## src/rtl/fetch_sequencer_if.sv

```systemverilog
// Fetch-side bus bundle: instruction-memory request/acknowledge plus the
// fetched-word valid/ready stream towards decode.
interface fetch_sequencer_if #(
  parameter int N = 16
);
  logic         mem_req;
  logic [N-1:0] mem_addr;
  logic         mem_ack;
  logic [N-1:0] mem_rdata;
  logic [N-1:0] ir_out;
  logic         ir_valid;
  logic         ir_ready;

  modport master (
    output mem_req, mem_addr, ir_out, ir_valid,
    input  mem_ack, mem_rdata, ir_ready
  );

  modport slave (
    input  mem_req, mem_addr, ir_out, ir_valid,
    output mem_ack, mem_rdata, ir_ready
  );
endinterface

```

## src/rtl/fetch_sequencer.sv

```systemverilog
// Instruction-fetch sequencer: drives the external PC register, runs the
// req/ack memory fetch, and squashes in-flight fetches on branch redirects.
module fetch_sequencer #(
  parameter int N   = 16,
  parameter int INC = 1
) (
  input  logic         C,
  input  logic         CLR,
  input  logic         en,
  input  logic [N-1:0] pc_q,
  output logic [N-1:0] pc_d,
  output logic         pc_ce,
  input  logic         br_taken,
  input  logic [N-1:0] br_target,
  fetch_sequencer_if.master bus,
  output logic [N-1:0] fetch_cnt
);

  localparam logic [1:0] IDLE  = 2'd0;
  localparam logic [1:0] FETCH = 2'd1;
  localparam logic [1:0] FLUSH = 2'd2;
  localparam logic [1:0] HOLD  = 2'd3;

  localparam logic [N-1:0] PC_STEP = N'(INC);
  localparam logic [N-1:0] CNT_ONE = N'(1);

  logic [1:0]   state_q,     state_d;
  logic [N-1:0] mem_addr_q,  mem_addr_d;
  logic [N-1:0] ir_out_q,    ir_out_d;
  logic         ir_valid_q,  ir_valid_d;
  logic [N-1:0] fetch_cnt_q, fetch_cnt_d;

  // PC register control is combinational so a redirect lands the same edge;
  // CLR forces it quiet because the PC register is being cleared anyway.
  always_comb begin
    pc_ce = 1'b0;
    pc_d  = pc_q;
    if (CLR) begin
      pc_d = '0;
    end else if (br_taken) begin
      pc_ce = 1'b1;
      pc_d  = br_target;
    end else if (state_q == FETCH && bus.mem_ack) begin
      pc_ce = 1'b1;
      pc_d  = pc_q + PC_STEP;
    end
  end

  // NOTE: every always_comb output gets a default first so no path can infer a latch.
  always_comb begin
    state_d     = state_q;
    mem_addr_d  = mem_addr_q;
    ir_out_d    = ir_out_q;
    ir_valid_d  = ir_valid_q;
    fetch_cnt_d = fetch_cnt_q;

    case (state_q)
      IDLE: begin
        if (!br_taken && en) begin
          state_d    = FETCH;
          mem_addr_d = pc_q;
        end
      end

      FETCH: begin
        if (br_taken) begin
          // An acked transfer frees the bus, so the target can go out at once;
          // otherwise the outstanding request must drain through FLUSH.
          if (bus.mem_ack) mem_addr_d = br_target;
          else             state_d    = FLUSH;
        end else if (bus.mem_ack) begin
          ir_out_d    = bus.mem_rdata;
          ir_valid_d  = 1'b1;
          fetch_cnt_d = fetch_cnt_q + CNT_ONE;
          state_d     = HOLD;
        end
      end

      FLUSH: begin
        if (bus.mem_ack) begin
          if (br_taken) begin
            state_d    = FETCH;
            mem_addr_d = br_target;
          end else if (en) begin
            state_d    = FETCH;
            mem_addr_d = pc_q;
          end else begin
            state_d    = IDLE;
          end
        end
      end

      HOLD: begin
        if (br_taken || bus.ir_ready) begin
          ir_valid_d = 1'b0;
          if (en) begin
            state_d    = FETCH;
            mem_addr_d = br_taken ? br_target : pc_q;
          end else begin
            state_d    = IDLE;
          end
        end
      end

      default: state_d = IDLE;
    endcase
  end

  // NOTE: sequential state uses non-blocking assignments so all flops update together.
  always_ff @(posedge C or posedge CLR) begin
    if (CLR) begin
      state_q     <= IDLE;
      mem_addr_q  <= '0;
      ir_out_q    <= '0;
      ir_valid_q  <= 1'b0;
      fetch_cnt_q <= '0;
    end else begin
      state_q     <= state_d;
      mem_addr_q  <= mem_addr_d;
      ir_out_q    <= ir_out_d;
      ir_valid_q  <= ir_valid_d;
      fetch_cnt_q <= fetch_cnt_d;
    end
  end

  assign bus.mem_req  = (state_q == FETCH) || (state_q == FLUSH);
  assign bus.mem_addr = mem_addr_q;
  assign bus.ir_out   = ir_out_q;
  assign bus.ir_valid = ir_valid_q;
  assign fetch_cnt    = fetch_cnt_q;

endmodule
```

## src/flat_wrapper.sv

```systemverilog
// flat-port wrapper written by rule: the top's interface ports become plain ports
module fetch_sequencer_flat 
#(
  parameter int N   = 16,
  parameter int INC = 1
)
  (C, CLR, en, pc_q, pc_d, pc_ce, br_taken, br_target, fetch_cnt, bus_mem_req, bus_mem_addr, bus_ir_out, bus_ir_valid, bus_mem_ack, bus_mem_rdata, bus_ir_ready);
  fetch_sequencer_if #(.N(N)) bus_i ();
  input  logic C;
  input  logic CLR;
  input  logic en;
  input  logic [N-1:0] pc_q;
  output logic [N-1:0] pc_d;
  output logic pc_ce;
  input  logic br_taken;
  input  logic [N-1:0] br_target;
  output logic [N-1:0] fetch_cnt;
  output wire logic [$bits(bus_i.mem_req)-1:0] bus_mem_req;
  output wire logic [$bits(bus_i.mem_addr)-1:0] bus_mem_addr;
  output wire logic [$bits(bus_i.ir_out)-1:0] bus_ir_out;
  output wire logic [$bits(bus_i.ir_valid)-1:0] bus_ir_valid;
  input wire logic [$bits(bus_i.mem_ack)-1:0] bus_mem_ack;
  input wire logic [$bits(bus_i.mem_rdata)-1:0] bus_mem_rdata;
  input wire logic [$bits(bus_i.ir_ready)-1:0] bus_ir_ready;
  assign bus_mem_req = bus_i.mem_req;
  assign bus_mem_addr = bus_i.mem_addr;
  assign bus_ir_out = bus_i.ir_out;
  assign bus_ir_valid = bus_i.ir_valid;
  assign bus_i.mem_ack = bus_mem_ack;
  assign bus_i.mem_rdata = bus_mem_rdata;
  assign bus_i.ir_ready = bus_ir_ready;
  fetch_sequencer #(.N(N), .INC(INC)) u_core (.C(C), .CLR(CLR), .en(en), .pc_q(pc_q), .pc_d(pc_d), .pc_ce(pc_ce), .br_taken(br_taken), .br_target(br_target), .bus(bus_i), .fetch_cnt(fetch_cnt));
endmodule
```

## config.mk

```make
export PLATFORM = asap7
export DESIGN_NAME = fetch_sequencer_flat
export DESIGN_NICKNAME = d
export VERILOG_FILES = /design/src/rtl/fetch_sequencer_if.sv /design/src/rtl/fetch_sequencer.sv /design/src/flat_wrapper.sv
export SDC_FILE = /design/constraint.sdc
export NUM_CORES = 1
export LEC_CHECK = 0
export BUFFER_PORTS_ARGS = -buffer_cell BUFx2_ASAP7_75t_R
export CAP_MARGIN = 25
export CORE_ASPECT_RATIO = 0.9
export CORE_MARGIN = 1
export CORE_UTILIZATION = 53
export CORNER = TC
export CTS_BUF_LIST = BUFx16f_ASAP7_75t_R
export DETAILED_ROUTE_END_ITERATION = 7
export PLACE_DENSITY = 0.83
export SLEW_MARGIN = 20
export SYNTH_ARGS = -nofsm -noshare
export SYNTH_HDL_FRONTEND = slang
export SYNTH_SLANG_ARGS = --single-unit
```

## constraint.sdc

```tcl
# times in ps, capacitances in fF
create_clock -name C -period 330 [get_ports C]
set_clock_uncertainty 20 [all_clocks]
set_input_delay 16.5 -clock C [delete_from_list [all_inputs] [get_ports C]]
set_output_delay 16.5 -clock C [all_outputs]
set_load 1 [all_outputs]
```

== Word level (Yosys, flattened, before mapping) ==
Index checks and enable logic that the tools add are counted.
Widths: inputs -> output; s select.

* Register bits after elaboration: 51
* Input bits: 54
* Output and inout bits: 67
* Logic and storage cells: 61

* Add/sub/neg operators: 2
* Equality and inequality tests: 13
* Mux-type cells: 29
* Bitwise gates (word level): 1
* Reductions and logical operators: 11

{| class="wikitable"
|+ Operators with widths
! cell !! count
|-
| $mux 16 || 12
|-
| $pmux 16 s4 || 1
|-
| $add 16x1->16 const B || 2
|-
| $mux 2 || 7
|-
| $ne 2x2->1 const B || 5
|-
| $ne 3x3->1 const B || 3
|-
| $pmux 2 s4 || 1
|-
| $mux 1 || 7
|-
| $reduce_and 7->1 || 1
|-
| $reduce_and 5->1 || 1
|-
| $eq 2x2->1 const B || 2
|-
| $ne 2x1->1 const B || 2
|-
| $reduce_and 4->1 || 1
|-
| $reduce_and 3->1 || 1
|-
| $eq 2x1->1 const B || 1
|-
| $logic_and 1x1->1 || 2
|-
| $logic_not 2->1 || 1
|-
| $logic_or 1x1->1 || 2
|-
| $pmux 1 s2 || 1
|-
| $reduce_bool 2->1 || 1
|-
| $logic_not 1->1 || 1
|-
| $not 1->1 || 1
|}

== Depth between registers and ports, before layout ==
Gate-level depths: netlist of run 1.

* Depth in word-level cells: 5
* Gate-level depth with buffers: 8
* Depth with buffers taken out: 5

== Worst setup path after synthesis of run 1 ==
Ideal clock, no wire load.

* Path type: register -> output
* From: register u_core.state_q[0]
* To: output pc_d[14]
* Arrival time: 263.3 ps
* Data required time: 293.5 ps
* Path slack: 30.2 ps
* Stages on the path, launching flop included: 8
* Path buffers: 2
* Cell sequence: DFFASRHQNx1 BUFx4f INVx1 BUFx3 AND5x1 AND3x1 XOR2x2 OA21x2

* Longest elaborated chain between the ends: 5

{| class="wikitable"
|+ RTL lines
! element !! RTL line !! text
|-
| from (decl) || fetch_sequencer.sv:27 || <nowiki>logic [1:0] state_q, state_d;</nowiki>
|-
| from (signal assigned) || fetch_sequencer.sv:118 || <nowiki>state_q <= state_d;</nowiki>
|-
| $eq 2x1->1 || fetch_sequencer.sv:43 || <nowiki>end else if (state_q == FETCH && bus.mem_ack) begin</nowiki>
|-
| $logic_and 1x1->1 || fetch_sequencer.sv:43 ||
|-
| $mux 16 || fetch_sequencer.sv:43 ||
|-
| $mux 16 || fetch_sequencer.sv:40 || <nowiki>end else if (br_taken) begin</nowiki>
|-
| $mux 16 || fetch_sequencer.sv:38 || <nowiki>if (CLR) begin</nowiki>
|-
| to (decl) || flat_wrapper.sv:13 || <nowiki>output logic [N-1:0] pc_d;</nowiki>
|}

No other way between the ends.

== Worst setup path after layout of run 1 ==
* From: register u_core.state_q[0]
* To: output pc_d[1]

The elaborated chain is that of the path after synthesis.

==> results of run 1 <==
==> how the worst max path moves through the flow <==
stage | from | endpoint | slack (ps)
2_1_floorplan | u_core.state_q[0] | pc_d[14] | 30
3_3_place_gp | u_core.state_q[1] | pc_d[12] | 30
3_5_place_dp | u_core.state_q[1] | u_core.fetch_cnt[12] | 28
4_1_cts | u_core.state_q[1] | pc_d[12] | 3
5_1_grt | u_core.state_q[0] | pc_d[15] | 0.3
6_report | u_core.state_q[0] | pc_d[1] | 9
==> registers in the layout, indices dropped and copies added (netlist names) <==
| name | flops |
|---|---|
| u_core.state_q | 2 |
| u_core.fetch_cnt | 16 |
| u_core.bus.mem_addr | 16 |
| u_core.bus.ir_out | 16 |
| u_core.bus.ir_valid | 1 |
==> synthesized netlist by cell type, types with 3 or more instances <==
cell	number	share of area (%)
OAI21x1	3	0.73
OR2x2	5	0.91
OR4x1	5	1.1
XOR2x2	7	2.3
OA21x2	53	11
DFFASRHQNx1	51	40
NAND2x1	44	8.0
NOR2x1	3	0.55
AND4x1	10	2.1
AND2x2	3	0.55
OR3x1	10	1.8
XNOR2x2	21	7.0
AO21x1	21	3.8
OR5x1	4	0.97
BUFx3	3	0.55
BUFx2	15	2.3
OA211x2	8	1.9
INVx1	55	5.0
AND3x1	24	4.4
==> layout make-up <==
| cell class | instances | area, um2 | share of cell area (%) |
|---|---|---|---|
| clock buffer | 5 | 1.604 | 2.430 |
| clock inverter | 3 | 0.2333 | 0.3535 |
| inverter | 57 | 2.552 | 3.867 |
| multi-input combinational | 232 | 24.93 | 37.78 |
| sequential | 51 | 19.33 | 29.30 |
| tap | 66 | 1.925 | 2.916 |
| tie | 51 | 2.231 | 3.380 |
| timing repair buffer | 174 | 13.18 | 19.97 |
==> worst min-delay path: cells and delay by family <==
family | cells | cell delay, ps
AND/OR/NAND/NOR | 2 | 19
buffers and inverters | 1 | 16
AO/OA/AOI/OAI | 2 | 23
==> per-layer routing <==
metal / track usage (%) / vias up / wire length, um
M7: 0 / - / 0
M4: 2.834 / 59 / 141
M1: - / 1560 / -
M5: 3.000 / 0 / 51
M3: 19.97 / 294 / 527
M2: 23.95 / 2172 / 405
M6: 0 / 0 / 0
==> repair_timing <==
action / 4_1_cts / 5_1_grt
hold endpoints to repair: 23 / 2
hold buffers: 34 / 2
setup buffers: 1 / 5
pin swaps: 0 / 1
gates cloned: 1 / 0
endpoints found under the setup margin: 11 / 5
resized for setup: 6 / 2
==> cell families (layout without fill, tap and decap cells) <==
family,count (synthesis),after routing,synth area share (%)
AOI/OAI and AO/OA,90,90,19.42
xor gates and xnor gates,30,30,10.09
buffers and inverters,77,239,8.630
DFF,51,51,40.29
other,1,51,0.09116
and+or+nand+nor,111,112,21.48
==> stage by stage <==
step	hold WS, ps	cells	power [mW]	utilization (%)
floorplan	7.173	410	0.7501	-
global placement	19.38	588	0.8845	67.80
detailed placement	19.29	588	0.8934	67.80
CTS	0.2349	632	1.089	73.35
global route	0.6583	639	1.145	74.14
finish	0.2671	639	1.107	74.14
==> where the power goes <==
part	internal, mW	switching [mW]
registers	0.293	0.0602
logic	0.313	0.261
clock network	0.109	0.0707
==> layout by cell type (no fill, tap or decap) <==
cell         instances
BUFx2              156
AOI211x1             1
TIEHIx1             51
OR5x1                4
AND3x1              24
XNOR2x1              2
AND5x2               3
NOR2x1               3
BUFx16f              5
XOR2x2               7
OR4x1                5
AND2x2               3
OA211x2              8
INVx5                1
BUFx6f               4
INVx2                5
AOI21x1              2
OAI21x1              3
AND4x1              10
INVx1               53
AND5x1               1
XNOR2x2             21
NAND2x1             44
DFFASRHQNx1         51
OR2x2                5
BUFx3               14
OA21x2              53
AO31x2               1
INVx3                1
AO21x1              21
OAI22x1              1
OR3x1               10
==> results.cfg, run 1 <==
[die]
chipWidth_um = 12.03
die_y_um = 11.03
coreArea_um2 = 89.01
io_pins = 121
dieArea_um2 = 132.6
initial_core_util_pct = 53.91
row_count = 33

[cells_and_area]
syn_to_final_growth_pct = 37.53
diodes = 0
n_fill_cell = 459
drive_gt1_share_pct = 50.09
fin_area_um2 = 65.99
nets = 626

[min_path]
hold_depth = 5
hold_start = bus_ir_ready
hold_class = primary input to flop
holdPathEnd = u_core.state_q[1]

[timing]
finalWorstSetupSlack_ps = 9.001
fmax_mhz = 3115
setup-tns-final_ps = 0
rsz0062_at_grt = false
hold_violations = 0
tightest_slew_ps = 110.5
setup_viol = 0
slew_headroom_pct = 65.47
drv_slew = 0
fin_crit_sh_pct = 97.27
period_minus_slack_ps = 321.0

[cts]
cts_num_sinks = 51
clkLatencyLatePin_ps = 41
root_buffer = BUFx16f
clock_path_buffers = 2
htreeDepth = 2
path_clk_slew_ps = 13
numCtsBuffers = 5
cts_tree = built

[grt]
grt_start_max_net_pins = 35
grt-ovfl-total = 0
grt_pass1_wl_um = 1809
grt_usage_pct = 10.17
grt_pass1_vias = 3837

[logic_synthesis]
synth-seq-cells = 51
netlist_instances = 360
yosysWarnings = 1
ys_seq_area_share_pct = 40.29
syn_area_um2 = 47.98
async_flop_share_pct = 100.0
avgSynthCellArea_um2 = 0.1333
yosysUniqueCellTypes = 30
ys.flop_type = DFFASRHQNx1

[setup_path]
crit_cells = 7
start_kind = flop
worstPathArrival_ps = 285
critical_path_class = flop to output pin
cpPeakStageDelay_ps = 66
crit_fanout = 7
required_ps = 294
critical-path-slowest-cell = DFFASRHQNx1
timing.rr.end = u_core.fetch_cnt[12]
worstPathCellList = INVx2, BUFx6f, AND4x1, XNOR2x2, NAND2x1, OA211x2, BUFx2
ff2ff_path_depth = 6
reg2reg_from = u_core.state_q[1]
end_kind = output pin
r2r_setup_slack_ps = 12
crit_family = buffers and inverters
cp.buffers_inverters = 3

[route]
vias = 4085
via_per_inst = 6.393
ant_nets = 0
wl_per_cell_um = 1.761
drt_first_pass_iters = 4
drt_iter0_markers = 60
totalWireLength_um = 1125
drc = 0

[power_and_ir_drop]
vdd_drop_max_uv = 7074
leakagePower_nw = 47.24
power_density_nw_per_um2 = 16780

[run]
max-cap-violations = 0

[placement]
gp_congestion = 0.5553
place_area_um2 = 60.35
port_buffers = 120
place_ws_ps = 27.56
hpwlAfterDp_um = 822.6

[run_status]
status = complete, no violations
Note: power is estimated with default switching activity, not from simulation.
==> run 2, diff against run 1 <==
--- a/config.mk
+++ b/config.mk
@@ -7,13 +7,15 @@
 export LEC_CHECK = 0
 export BUFFER_PORTS_ARGS = -buffer_cell BUFx2_ASAP7_75t_R
 export CAP_MARGIN = 25
+export CELL_PAD_IN_SITES_DETAIL_PLACEMENT = 1
+export CELL_PAD_IN_SITES_GLOBAL_PLACEMENT = 2
 export CORE_ASPECT_RATIO = 0.9
 export CORE_MARGIN = 1
-export CORE_UTILIZATION = 53
+export CORE_UTILIZATION = 33
 export CORNER = TC
 export CTS_BUF_LIST = BUFx16f_ASAP7_75t_R
 export DETAILED_ROUTE_END_ITERATION = 7
-export PLACE_DENSITY = 0.83
+export PLACE_DENSITY_LB_ADDON = 0.1
 export SLEW_MARGIN = 20
 export SYNTH_ARGS = -nofsm -noshare
 export SYNTH_HDL_FRONTEND = slang
==> results.cfg, run 2 (synthesis results as in run 1) <==
[run_status]
status = finished with violations
violations = negative hold slack

[setup_path]
worstPathArrival_ps = 289
crit_fanout = 8
required_ps = 294
end_kind = output pin
critical_path_class = flop to output pin
start_kind = flop

[die]
die_y_um = 13.44
initial_core_util_pct = 33.49
coreArea_um2 = 143.3
io_pins = 121
chipWidth_um = 14.71
dieArea_um2 = 197.7
row_count = 42

[power_and_ir_drop]
power.total_mw = 1.092
leakagePower_nw = 47.23
vdd_drop_max_uv = 4962
power_density_nw_per_um2 = 16530

[timing]
tightest_slew_ps = 125.0
hold_violations = 1
fin_crit_sh_pct = 98.59
period_minus_slack_ps = 325.3
drv_slew = 0
fmax_mhz = 3074
setup_viol = 0
rsz0062_at_grt = true
slew_headroom_pct = 60.93
hold_slack_ps = -0.6108

[grt]
grt_pass1_vias = 3983
grt_start_max_net_pins = 41
grt_usage_pct = 7.235
grt_pass1_wl_um = 1870
grt-ovfl-total = 0

[cts]
clock_path_buffers = 2
cts_num_sinks = 51
clkLatencyLatePin_ps = 41
path_clk_slew_ps = 13
root_buffer = BUFx16f
numCtsBuffers = 5
cts_tree = built
htreeDepth = 2

[placement]
placedCellCount = 605
port_buffers = 120
hpwlAfterDp_um = 896.2
gp_congestion = 0.5413

[cells_and_area]
final_cell_mix = BUFx2, INVx1, OA21x2
diodes = 0
final_cells = 653
syn_to_final_growth_pct = 37.71
nets = 622
drive_gt1_share_pct = 49.74
final_common_cell = BUFx2

[route]
drt_iter0_markers = 91
totalWireLength_um = 1176
vias = 3976
ant_nets = 0
drc = 0
wl_per_cell_um = 1.801
drt_first_pass_iters = 3
via_per_inst = 6.089

[min_path]
hold_class = primary input to async pin

[run]
max-cap-violations = 0
[run 2: cell count changes in the layout (fill, tap and decap cells not counted)]
cell    delta
BUFx2      -8
AND5x2     -1
BUFx3      +5
[run 2: metal layers]
layer / global-route usage (%) / share of wire (%) / wire length (um)
M2: 16.88 / 42 / 489
M3: 13.60 / 44 / 523
M4: 2.863 / 9.6 / 113
M5: 2.200 / 4.3 / 50
M6: 0 / 0 / 0
M7: 0 / 0 / 0
[run 2: worst max-delay path, stage by stage, from the launching register on]
cell and delay [ps]:
DFFASRHQNx1 64, INVx2 22, AND5x2 53, AND4x1 37, XOR2x2 29, OA21x2 24, BUFx3 18
[run 2: metrics by stage]
stage | setup WS (ps) | hold slack (ps) | area [um2] | util [%] | TNS, ps
5_1_grt | -4.675 | 0.7462 | 66.08 | 46.11 | -19.02
2_1_floorplan | 30.22 | 7.173 | 50.17 | - | 0
3_5_place_dp | 24.16 | 23.97 | 60.84 | 42.46 | 0
6_report | 4.666 | -0.6108 | 66.08 | 46.11 | 0
3_3_place_gp | 29.01 | 23.84 | 60.84 | 42.46 | 0
4_1_cts | 0.3267 | 0.003997 | 65.97 | 46.04 | 0
[run 2: timing repair]
item	CTS	global route
setup buffers	5	0
resized for setup	5	7
hold endpoints to repair	29	0
hold buffers	35	0
gates cloned	0	0
pin swaps	1	7
setup endpoints to repair	12	9
[run 2: final timing paths]
| path | slack (ps) | end | cells after the start | startpoint |
|---|---|---|---|---|
| min | -0.6 | u_core.state_q[0] | 3 | CLR |
| min in group C | 0.07 | u_core.state_q[1] | 5 | bus_ir_ready |
| max reg2reg | 11 | u_core.fetch_cnt[12] | 6 | u_core.state_q[1] |
| max in group asynchronous | 168 | u_core.bus.ir_out[2] | 4 | CLR |
| min reg2reg | 45 | u_core.fetch_cnt[15] | 2 | u_core.fetch_cnt[15] |
| max | 5 | pc_d[15] | 6 | u_core.state_q[0] |
[run 2: final cells by class]
cell class              instances  area (um2)
fillers                      1026       77.22
multi-input cells             231       24.64
flip-flops and latches         51       19.33
repair buffers                171       13.03
inverters                      57       2.552
well taps                      84       2.449
tie cells                      51       2.231
clock buffers                   5       1.604
clock inverters                 3      0.2333
[run 2: report_power, final]
part           total (mW)  switching (mW)  leakage (nW)  internal (mW)
Sequential          0.351          0.0579          9.30          0.293
Clock               0.179          0.0702          2.81          0.109
Combinational       0.562           0.253          35.1          0.309
